File: src/rtl/mux_n_way_reg.sv
// Registered N-way channel multiplexer with a one-word output stage; fixed-select mode always,
// round-robin selection compiled in only when MUX_N_WAY_RR_EN is defined.
module mux_n_way_reg #(
  parameter int unsigned WIDTH    = 5,
  parameter int unsigned CHANNELS = 4,
  parameter int unsigned SEL_W    = 2
) (
  input  logic                      clk,
  input  logic                      rst,
  input  logic [CHANNELS*WIDTH-1:0] in_data,
  input  logic [CHANNELS-1:0]       in_valid,
  output logic [CHANNELS-1:0]       in_ready,
  input  logic [SEL_W-1:0]          select,
  input  logic                      mode,
  output logic [WIDTH-1:0]          out,
  output logic                      out_valid,
  input  logic                      out_ready
);

  localparam int unsigned IDX_W = (CHANNELS > 1) ? $clog2(CHANNELS) : 1;

  typedef enum logic {
    EMPTY = 1'b0,
    FULL  = 1'b1
  } state_t;

  state_t           state_q;
  state_t           state_d;
  logic             load;
  logic             chosen;
  logic             xfer;
  logic             fixed_hit;
  logic [IDX_W-1:0] fixed_chan;
  logic [IDX_W-1:0] chan;
  logic [WIDTH-1:0] ch_data [CHANNELS];

  for (genvar i = 0; i < CHANNELS; i++) begin : g_unpack
    assign ch_data[i] = in_data[i*WIDTH +: WIDTH];
  end

  // Out-of-range select chooses nothing; index is parked at 0 so it never leaves the array.
  always_comb begin : fixed_pick
    fixed_hit  = (32'(select) < CHANNELS);
    fixed_chan = '0;
    if (fixed_hit) begin
      fixed_chan = IDX_W'(select);
    end
  end

`ifdef MUX_N_WAY_RR_EN
  localparam logic [IDX_W-1:0] LAST_IDX = IDX_W'(CHANNELS - 1);

  logic [IDX_W-1:0] rr_ptr;
  logic [IDX_W-1:0] rr_chan;
  logic             rr_hit;
  logic [IDX_W-1:0] chan_next;

  function automatic logic [IDX_W-1:0] wrap_idx(input logic [IDX_W-1:0] base,
                                                 input int unsigned     ofs);
    int unsigned sum;
    sum = 32'(base) + ofs;
    if (sum >= CHANNELS) begin
      sum = sum - CHANNELS;
    end
    return IDX_W'(sum);
  endfunction

  // First valid channel at or after rr_ptr, wrapping past the last channel.
  always_comb begin : rr_scan
    rr_chan = '0;
    rr_hit  = 1'b0;
    for (int unsigned k = 0; k < CHANNELS; k++) begin
      if (!rr_hit && in_valid[wrap_idx(rr_ptr, k)]) begin
        rr_hit  = 1'b1;
        rr_chan = wrap_idx(rr_ptr, k);
      end
    end
  end

  always_comb begin : pick
    chan   = fixed_chan;
    chosen = fixed_hit;
    if (mode) begin
      chan   = rr_chan;
      chosen = rr_hit;
    end
  end

  assign chan_next = (chan == LAST_IDX) ? '0 : chan + IDX_W'(1);

  always_ff @(posedge clk) begin : rr_reg
    if (rst) begin
      rr_ptr <= '0;
    end else if (xfer) begin
      rr_ptr <= chan_next;
    end
  end
`else
  logic unused_mode;
  assign unused_mode = mode;

  always_comb begin : pick
    chan   = fixed_chan;
    chosen = fixed_hit;
  end
`endif

  // The output register may take a new word when empty or when its word is being taken.
  assign load = ((state_q == EMPTY) || out_ready) && !rst;
  assign xfer = load && chosen && in_valid[chan];

  always_ff @(posedge clk) begin : state_reg
    if (rst) begin
      state_q <= EMPTY;
    end else begin
      state_q <= state_d;
    end
  end

  always_comb begin : next_state
    state_d = state_q;
    if (load) begin
      state_d = xfer ? FULL : EMPTY;
    end
  end

  always_comb begin : outputs
    in_ready  = '0;
    out_valid = (state_q == FULL);
    if (load && chosen) begin
      in_ready[chan] = 1'b1;
    end
  end

  always_ff @(posedge clk) begin : data_reg
    if (rst) begin
      out <= '0;
    end else if (xfer) begin
      out <= ch_data[chan];
    end
  end

endmodule

File: config.mk
export PLATFORM = asap7
export DESIGN_NAME = mux_n_way_reg
export DESIGN_NICKNAME = d
export VERILOG_FILES = /design/src/rtl/mux_n_way_reg.sv
export SDC_FILE = /design/constraint.sdc
export NUM_CORES = 1
export LEC_CHECK = 0
export BUFFER_PORTS_ARGS = -buffer_cell BUFx2_ASAP7_75t_R
export CORE_MARGIN = 1
export CORE_UTILIZATION = 45
export CORNER = BC
export CTS_CLUSTER_SIZE = 30
export DETAILED_ROUTE_END_ITERATION = 16
export PLACE_DENSITY = 0.8
export SETUP_SLACK_MARGIN = 10.0
export SLEW_MARGIN = 20
export SYNTH_ARGS = -nofsm -noshare
export SYNTH_HDL_FRONTEND = slang
export SYNTH_SLANG_ARGS = --single-unit
File: constraint.sdc
# times in ps, capacitances in fF
create_clock -name clk -period 160 [get_ports clk]
set_input_delay 8 -clock clk [delete_from_list [all_inputs] [get_ports clk]]
set_output_delay 8 -clock clk [all_outputs]
set_load 0.5 [all_outputs]
After elaboration in Yosys (flattened, before gate mapping). Cells that the tools add are included.

Register bits after elaboration: 6. Input port bits: 30. Output and inout bits: 10. Word-level logic and storage cells: 21.

$lt $le $gt $ge: 3. Muxes and demuxes: 9. Bitwise gates (word level): 2. Reduce and logical (&&, ||, !) cells: 5.

Operator list (number): 5-bit binary-select mux with 2-bit select (1); 5-bit two-way mux (2); 4-bit two-way mux (1); 3-bit greater-or-equal comparator (second input constant) (1); 1-bit logical AND (3); 2-bit by 3-bit < comparator with 1-bit output (second input constant) (1); 1-bit two-way mux (3); 2-bit inverter with 3-bit output (1); 1-bit binary-select mux with 2-bit select (1); 1-bit demux with 2-bit select (1); 2-bit by 1-bit greater-or-equal comparator with 1-bit output (second input constant) (1); 1-bit zero test (1); 1-bit logical OR (1); 1-bit inverter (1).

Longest topological paths before layout. Gate-level depths: netlist (run 1).

Depth after elaboration: 5. Depth in mapped cells: 5. Depth with buffers taken out: 4.

Least setup slack after synthesis (run 1). No wires, ideal clock.

Kind: register -> register. Start: reg state_q, in the netlist out_valid. End: reg out[0]. Setup time: 13.6 ps. Data arrival time: 118.1 ps. Data required time: 146.4 ps. Slack: 28.3 ps. Stages on the path, launching flop included: 6. Path buffers: 1. Clock period less this slack: 131.7 ps. Cell sequence: DFFHQNx1 -> NOR2x1 -> OR2x2 -> BUFx2 -> OA31x2 -> AOI211x1.

Cells in the longest elaborated chain, start to end: 4.

RTL lines: start, declared (RTL line 27) `state_t state_q;`; start signal, assigned (RTL line 116) `state_q <= state_d;`; 1-bit inverter (RTL line 109) `assign load = ((state_q == EMPTY) || out_ready) && !rst;`; 1-bit logical OR (RTL line 109); 1-bit logical AND (RTL line 109); 1-bit logical AND (RTL line 110) `assign xfer = load && chosen && in_valid[chan];`; end signal, assigned (RTL line 139) `out <= ch_data[chan];`; end, declared (RTL line 15) `output logic [WIDTH-1:0] out,`.

Every way passes these cells. A chain may end at the register's enable or synchronous reset.

Worst setup path after layout (run 1).
Start: reg state_q, in the netlist out_valid. End: out in_ready[0].

Cells in the longest elaborated chain, start to end: 4.

RTL lines: 1-bit inverter (RTL line 109); 1-bit logical OR (RTL line 109); 1-bit logical AND (RTL line 109); 4-bit two-way mux (RTL line 130) `if (load && chosen) begin`; end, declared (RTL line 12) `output logic [CHANNELS-1:0] in_ready,`.

Every way passes these cells.

==> impl_metrics.tcl, run 1 <==
set metrics [dict create \
    coreArea_um2 19.4 \
    dp_slack_ps 27.8 \
    drtIter0Drc 1 \
    cp.depth 5 \
    start_util_pct 48.0 \
    cpMaxStageDelayCell "DFFHQNx1" \
    p_int_w 0.000138 \
    synth_area_leaders "DFFHQNx1, AOI211x1, OA31x2, INVx1, OA211x2" \
    required_ps 152 \
    cts_tree "done" \
    timing.fmax_mhz 6740 \
    clock_skew_ps 0.885 \
    ff2ff_path_depth 5 \
    drive_above_1_share_pct 58.5 \
    htreeDepth 1 \
    pwr-share-clk_pct 22.3 \
    status "complete, no violations" \
    p_switching_w 0.0000608 \
    fp.dieW_um 6.55 \
    nNetsFinal 150 \
    power.density_nw_per_um2 15100 \
    vias 794 \
    final-hold-violation-count 0 \
    ys_seq_elements 6 \
    startpoint "out_valid" \
    ys_warn_count 1 \
    cts.sinks 6 \
    pwr-share-comb_pct 44.0 \
    holdPathStages 3 \
    drv_slew 0 \
    clockRootBuffer "BUFx2" \
    io_buffers 38 \
    finalCritPeriodShare_pct 92.7 \
    synth.cell_area_um2 9.30 \
    hp-class "in -> reg" \
    swShare_pct 30.6 \
    synth_cell_types 19 \
    worst_path_dominant_cell_family "simple AND/OR/NAND/NOR gates" \
    hp-start "rst" \
    rsz0062_at_grt "yes" \
    synthArstFlopShare_pct 0 \
    slowest_delay_ps 40 \
    synth_common_cells "INVx1, AOI211x1, AO21x1, DFFHQNx1, OR2x2" \
    gr-usage-all-layers_pct 6.20 \
    cp_max_fo 3 \
    place_congestion 0.491 \
    cp-end-kind "output port" \
    crit_type "reg -> out" \
    insertion_delay_ps 26 \
    holdWs_ps 8.98 \
    setup_slack_ps 11.6 \
    ir_worst_vdd_mv 4.81 \
    synth_most_common_cell "INVx1" \
    seq_power_share_pct 33.6 \
    yosysTopAreaCell "DFFHQNx1" \
    synth_seq_area_share_pct 18.8 \
    die_h_um 6.55 \
    start_kind "register" \
    via_per_inst 5.29 \
    clk_pin_slew_ps 9 \
    clock_path_buffers 2 \
    layout_min_cycle_time_ps 148 \
    slew_headroom_pct 78.9 \
    setup_viol 0 \
    fin_tns_setup_ps 0 \
    fillers 120 \
    wl_per_cell_um 1.31 \
    synthFlopType "DFFHQNx1" \
    p_leak_nw 6.87 \
    rr_startpoint "out_valid" \
    grt_pass1_wl_um 332 \
    numCtsBuffers 3 \
    worst_pin_slew_ps 67.4 \
    drv_cap 0 \
    crit_path_cell_trace "NOR2x1 -> OR2x2 -> OR3x1 -> INVx1 -> BUFx2" \
    synth_fp_nets 107 \
    ant_nets 0 \
    io_pins 40 \
    dieArea_um2 42.9 \
    critPathBufInv 2 \
    grt_max_degree 18 \
    syn2layout_area_growth_pct 42.0 \
    first_global_vias 835 \
    drt_wl_total_um 197 \
    synth_top_cell_area_share_pct 18.8 \
    syn_inst 77 \
    fp-row-count 16 \
    first_pass_iters 2 \
    place_hpwl_um 175 \
    cp.arrival_ps 140 \
    synth_area_per_cell_um2 0.121 \
    gr-total-overflow 0 \
    drc 0 \
    ctsResizeCount 0 \
    diodes 0 \
]
-- final timing paths --
path,slack [ps],endpoint
setup / recovery,12,in_ready[0]
hold / removal,9,out[4]
setup reg to reg,26,out[3]
hold reg to reg,49,out[4]
-- power by group through the flow --
stage	Clock [W]	Combinational [W]	Sequential, W
after floorplan	0	0.0000595	0.0000677
after global placement	0	0.0000853	0.0000681
after detailed placement	0	0.0000865	0.0000683
after CTS	0.0000446	0.0000882	0.0000670
after global routing	0.0000475	0.0000916	0.0000671
final	0.0000444	0.0000876	0.0000669
-- worst reg2reg max path, stage by stage, from the launching register on --
cell and delay (ps):
DFFHQNx1 40, NOR2x1 15, OR2x2 20, BUFx3 17, OA31x2 18, AOI211x1 11
-- sequential cells by signal, indices dropped and copies added (netlist names) --
name	cells
out	5
out_valid	1
-- per-layer routing --
layer  GRT usage, %  vias up  wire, um
M1                -      347         -
M2             11.4      384        70
M3             11.0       46        84
M4             5.30       17        30
M5             3.07        0        12
M6                0        0         0
M7                0        -         0
-- cells by family after synthesis --
| logic type | Yosys count | share of synthesized area, % |
|---|---|---|
| flip-flops | 6 | 18.8 |
| buffers and inverters | 20 | 11.9 |
| AO/OA/AOI/OAI | 30 | 48.1 |
| AND/OR/NAND/NOR | 21 | 21.2 |
-- stage by stage --
stage	utilization, %	power (W)	std cells	area (um^2)
detailed placement	66.3	0.000155	145	12.8
CTS	68.2	0.000200	150	13.2
finish	68.2	0.000199	150	13.2
global route	68.2	0.000206	150	13.2
global placement	66.3	0.000153	145	12.8
floorplan	-	0.000127	77	9.30
-- cell type report --
class,instances,area (um^2),area share [%]
Multi-Input combinational cell,51,6.44,48.8
Clock buffer,3,0.219,1.66
Tap cell,32,0.933,7.06
Sequential cell,6,1.75,13.2
Inverter,15,0.671,5.08
Timing Repair Buffer,43,3.19,24.2
-- cells in the final DEF, fill, tap and decap left out --
master / instances
OA31x2: 5
NOR2x1: 2
AND2x4: 2
NAND2x1: 5
AND2x2: 1
INVx2: 1
AND3x1: 3
AND3x2: 1
BUFx2: 42
AO211x2: 2
OA211x2: 5
OR3x1: 1
AO21x1: 6
INVx1: 14
BUFx3: 4
OAI21x1: 5
AOI211x1: 7
DFFHQNx1: 6
OR2x2: 6
-- what timing repair did --
action,CTS,global route
hold buffers,1,0
endpoints found under the hold margin,5,0
setup buffers,1,0
pin swaps,2,0
endpoints found under the setup margin,1,1
Power figures use the tool's default switching activity.
==> run 2: changes to the inputs <==
--- a/config.mk
+++ b/config.mk
@@ -6,12 +6,14 @@
 export NUM_CORES = 1
 export LEC_CHECK = 0
 export BUFFER_PORTS_ARGS = -buffer_cell BUFx2_ASAP7_75t_R
+export CELL_PAD_IN_SITES_DETAIL_PLACEMENT = 1
+export CELL_PAD_IN_SITES_GLOBAL_PLACEMENT = 1
 export CORE_MARGIN = 1
-export CORE_UTILIZATION = 45
+export CORE_UTILIZATION = 33
 export CORNER = BC
 export CTS_CLUSTER_SIZE = 30
 export DETAILED_ROUTE_END_ITERATION = 16
-export PLACE_DENSITY = 0.8
+export PLACE_DENSITY_LB_ADDON = 0.1
 export SETUP_SLACK_MARGIN = 10.0
 export SLEW_MARGIN = 20
 export SYNTH_ARGS = -nofsm -noshare
==> impl_metrics.tcl, run 2 (synthesis gave the netlist of run 1 again) <==
set metrics [dict create \
    startpoint "out_valid" \
    numCtsBuffers 3 \
    cts.sinks 6 \
    cts_tree "done" \
    drc 0 \
    final-hold-violation-count 0 \
    first_global_vias 903 \
    grt_pass1_wl_um 349 \
    power_w 0.000200 \
    crit_type "reg -> out" \
    drt_wl_total_um 201 \
    top_register "out" \
    r2r-end "out[3]" \
    finalNonFillerCells 156 \
    seq_area_um2 1.75 \
    fillers 221 \
    largest_reg_flops 5 \
    p_leak_nw 6.87 \
    nNetsFinal 150 \
    holdWs_ps 8.53 \
    multi_input_area_um2 6.44 \
    fin_util_pct 49.8 \
    grt_max_degree 14 \
    io_buffers 38 \
    mostFrequentLayoutCells "BUFx2, INVx1, AOI211x1" \
    fin_tns_setup_ps 0 \
    gr-usage-all-layers_pct 5.25 \
    fp-row-count 19 \
    via_per_inst 5.04 \
    power.density_nw_per_um2 14900 \
    drtIter0Drc 8 \
    start_util_pct 34.6 \
    reg2reg_slack_ps 27 \
    placed_cells 151 \
    slew_headroom_pct 78.0 \
    layout_min_cycle_time_ps 148 \
    fp.dieW_um 7.31 \
    coreArea_um2 26.9 \
    status "complete, no violations" \
    io_pins 40 \
    cp.arrival_ps 140 \
    hp-class "in -> reg" \
    clock_skew_ps 0.791 \
    dieArea_um2 53.4 \
    ir_worst_vdd_mv 5.32 \
    timing.fmax_mhz 6750 \
    rsz0062_at_grt "yes" \
    cp_max_fo 3 \
    place_congestion 0.479 \
    clk_pin_slew_ps 9 \
    holdPathStages 3 \
    place_hpwl_um 178 \
    setup_viol 0 \
    rr_startpoint "out_valid" \
    insertion_delay_ps 26 \
    cp-end-kind "output port" \
    endpoint "in_ready[0]" \
    worst_pin_slew_ps 70.3 \
    layout_commonest_cell "BUFx2" \
    drive_above_1_share_pct 58.5 \
    diodes 0 \
    wl_per_cell_um 1.29 \
    gr-total-overflow 0 \
    htreeDepth 1 \
    clock_path_buffers 2 \
    ant_nets 0 \
    required_ps 152 \
    finalCritPeriodShare_pct 92.6 \
    vias 786 \
    ff2ff_path_depth 5 \
    start_kind "register" \
    syn2layout_area_growth_pct 43.9 \
    first_pass_iters 2 \
    die_h_um 7.31 \
    drv_cap 0 \
    drv_slew 0 \
    clockRootBuffer "BUFx2" \
]
run 2: layout make-up:
cell class / count / share of cell area [%]
Multi-Input combinational cell: 51 / 48.1
Inverter: 15 / 5.01
Tap cell: 38 / 8.28
Sequential cell: 6 / 13.1
Clock buffer: 3 / 1.63
Timing Repair Buffer: 43 / 23.9
run 2: metal layers:
| layer | track usage, % | wire [um] | vias up |
|---|---|---|---|
| M4 | 2.84 | 24 | 21 |
| M3 | 9.56 | 85 | 43 |
| M7 | 0 | 0 | - |
| M1 | - | - | 347 |
| M5 | 4.24 | 20 | 0 |
| M2 | 9.51 | 70 | 375 |
| M6 | 0 | 0 | 0 |
run 2: worst min path at each step:
stage	from	slack, ps	to
3_5_place_dp	rst	26	out[4]
3_3_place_gp	rst	26	out[2]
5_1_grt	rst	10	out[4]
2_1_floorplan	rst	24	out[0]
4_1_cts	rst	9	out[4]
6_report	rst	9	out[4]
run 2: stage by stage:
step	worst slack, ps	instance area (um^2)
floorplan	28.3	9.30
global placement	20.6	13.0
detailed placement	20.4	13.0
CTS	10.4	13.4
global route	5.11	13.4
finish	11.9	13.4
run 2: timing repair:
item                                    4_1_cts  5_1_grt
endpoints found under the hold margin         5        0
pin swaps                                     2        0
cloned                                        0        0
hold buffers                                  1        0
endpoints found under the setup margin        1        1
resized for setup                             0        0
setup buffers                                 1        0
run 2: power breakdown:
part           switching (W)  internal, W  leakage [nW]
clock network      0.0000206    0.0000249         0.130
registers         0.00000279    0.0000639         0.968
logic              0.0000382    0.0000492          5.77
run 2: worst max-delay path: stages, from the launching register on:
cell	delay, ps
DFFHQNx1	40
NOR2x1	15
OR2x2	21
OR3x1	20
INVx1	6
BUFx2	12
==> run 3: changes to the inputs <==
--- a/config.mk
+++ b/config.mk
@@ -9,10 +9,12 @@
 export CELL_PAD_IN_SITES_DETAIL_PLACEMENT = 1
 export CELL_PAD_IN_SITES_GLOBAL_PLACEMENT = 1
 export CORE_MARGIN = 1
-export CORE_UTILIZATION = 33
+export CORE_UTILIZATION = 34
 export CORNER = BC
+export CTS_BUF_LIST = BUFx4_ASAP7_75t_R
 export CTS_CLUSTER_SIZE = 30
 export DETAILED_ROUTE_END_ITERATION = 16
+export GPL_TIMING_DRIVEN = 0
 export PLACE_DENSITY_LB_ADDON = 0.1
 export SETUP_SLACK_MARGIN = 10.0
 export SLEW_MARGIN = 20
==> impl_metrics.tcl, run 3 (synthesis gave the netlist of run 1 again) <==
set metrics [dict create \
    status "complete, no violations" \
    place_congestion 0.462 \
    drv_cap 0 \
    ir_worst_vdd_mv 5.29 \
    top_register "out" \
    fp.dieW_um 7.23 \
    dieArea_um2 52.3 \
    p_leak_nw 7.06 \
    htreeDepth 1 \
    wl_per_cell_um 1.34 \
    hp-start "rst" \
    place_hpwl_um 188 \
    gr-usage-all-layers_pct 5.60 \
    cpMaxStageDelayCell "DFFHQNx1" \
    via_per_inst 5.22 \
    syn2layout_area_growth_pct 46.1 \
    cts.sinks 6 \
    ff2ff_path_depth 5 \
    reg2reg_slack_ps 26 \
    drtIter0Drc 4 \
    timing.fmax_mhz 6450 \
    wl_m3_um 98 \
    numCtsBuffers 3 \
    clock_skew_ps 0.338 \
    setup_viol 0 \
    finalCritPeriodShare_pct 97.0 \
    wl_m4_um 25 \
    fp-row-count 19 \
    coreArea_um2 26.6 \
    clk_pin_slew_ps 8 \
    required_ps 152 \
    io_buffers 37 \
    worst_pin_slew_ps 69.4 \
    io_pins 40 \
    insertion_delay_ps 33 \
    die_h_um 7.23 \
    setup_slack_ps 4.86 \
    fin_util_pct 51.1 \
    first_global_vias 973 \
    layout_min_cycle_time_ps 155 \
    layout_commonest_cell "BUFx2" \
    vias 820 \
    drt_wl_total_um 211 \
    clockRootBuffer "BUFx4" \
    wl_m2_um 65 \
    startpoint "out_valid" \
    power.density_nw_per_um2 16200 \
    holdPathStages 4 \
    critPathBufInv 2 \
    rsz0062_at_grt "yes" \
    crit_type "reg -> out" \
    drc 0 \
    cp-end-kind "output port" \
    grt_pass1_wl_um 370 \
    r2r-end "out[2]" \
    rr_startpoint "out_valid" \
    hp-class "in -> reg" \
    drv_slew 0 \
    crit_path_cell_trace "NOR2x1 -> OR2x2 -> OR3x1 -> INVx1 -> BUFx3" \
    nNetsFinal 151 \
    mostFrequentLayoutCells "BUFx2, INVx1, AOI211x1" \
    first_pass_iters 2 \
    cp_max_fo 3 \
    final-hold-violation-count 0 \
    worst_path_dominant_cell_family "simple AND/OR/NAND/NOR gates" \
    grt_max_degree 11 \
    start_kind "register" \
    holdPathEnd "out_valid" \
    start_util_pct 35.0 \
    cp.arrival_ps 147 \
    drive_above_1_share_pct 58.8 \
    diodes 0 \
    dp_slack_ps 16.6 \
    slowest_delay_ps 40 \
    gr-total-overflow 0 \
    ant_nets 0 \
    slew_headroom_pct 78.3 \
    largest_reg_flops 5 \
    cts_tree "done" \
    clock_path_buffers 2 \
    fin_tns_setup_ps 0 \
]
==> run 3: changes by cell type in the layout (fill, tap and decap cells not counted) <==
| cell | delta |
|---|---|
| BUFx4 | +3 |
| BUFx3 | -2 |
| BUFx2 | -1 |
| BUFx6f | +1 |
==> run 3: repair_timing <==
item                                    CTS  global route
setup buffers                             1             0
endpoints found under the setup margin    1             1
resized for setup                         1             0
endpoints found under the hold margin     5             0
pin swaps                                 2             0
hold buffers                              2             0
==> run 3: area by class of cell <==
cell class                 count  area, um^2
fill                         213        13.0
sequential                     6        1.75
multi-input combinational     51        6.44
inverter                      15       0.671
buffer                         4       0.365
tap                           38        1.11
clock buffer                   3       0.306
timing repair buffer          40        2.95
==> run 3: worst max path at each step <==
stage | to | slack, ps | cells past startpoint
after global placement | in_ready[0] | 18 | 6
final | in_ready[0] | 5 | 5
after global routing | in_ready[0] | 0.7 | 5
after CTS | in_ready[0] | 4 | 5
after detailed placement | in_ready[0] | 17 | 6
after floorplan | out[0] | 28 | 5
==> run 3: through the flow <==
step                      power [W]  hold slack (ps)  cells  instance area [um^2]
after floorplan            0.000127             23.7     77                  9.30
after global placement     0.000155             26.0    152                  13.1
final                      0.000221             7.20    157                  13.6
after global routing       0.000228             8.30    157                  13.6
after detailed placement   0.000157             26.4    152                  13.1
after CTS                  0.000222             7.18    157                  13.6
==> run 3: worst min-delay path: cells and delay by family <==
family        cells  cell delay, ps
buf+inv           3              29
simple gates      1              14
==> run 3: routing by layer <==
| metal | GRT usage (%) | vias to the layer above | share of wire, % |
|---|---|---|---|
| M3 | 11.5 | 46 | 46 |
| M5 | 4.15 | 0 | 10 |
| M2 | 9.06 | 401 | 31 |
| M7 | 0 | - | 0 |
| M1 | - | 349 | - |
| M6 | 0 | 0 | 0 |
| M4 | 2.92 | 24 | 12 |
==> run 3: power by group <==
group / total [W] / switching [W] / internal [W] / leakage, nW
sequential: 0.0000669 / 0.00000287 / 0.0000640 / 0.968
clock: 0.0000647 / 0.0000202 / 0.0000445 / 0.228
combinational: 0.0000890 / 0.0000390 / 0.0000500 / 5.86
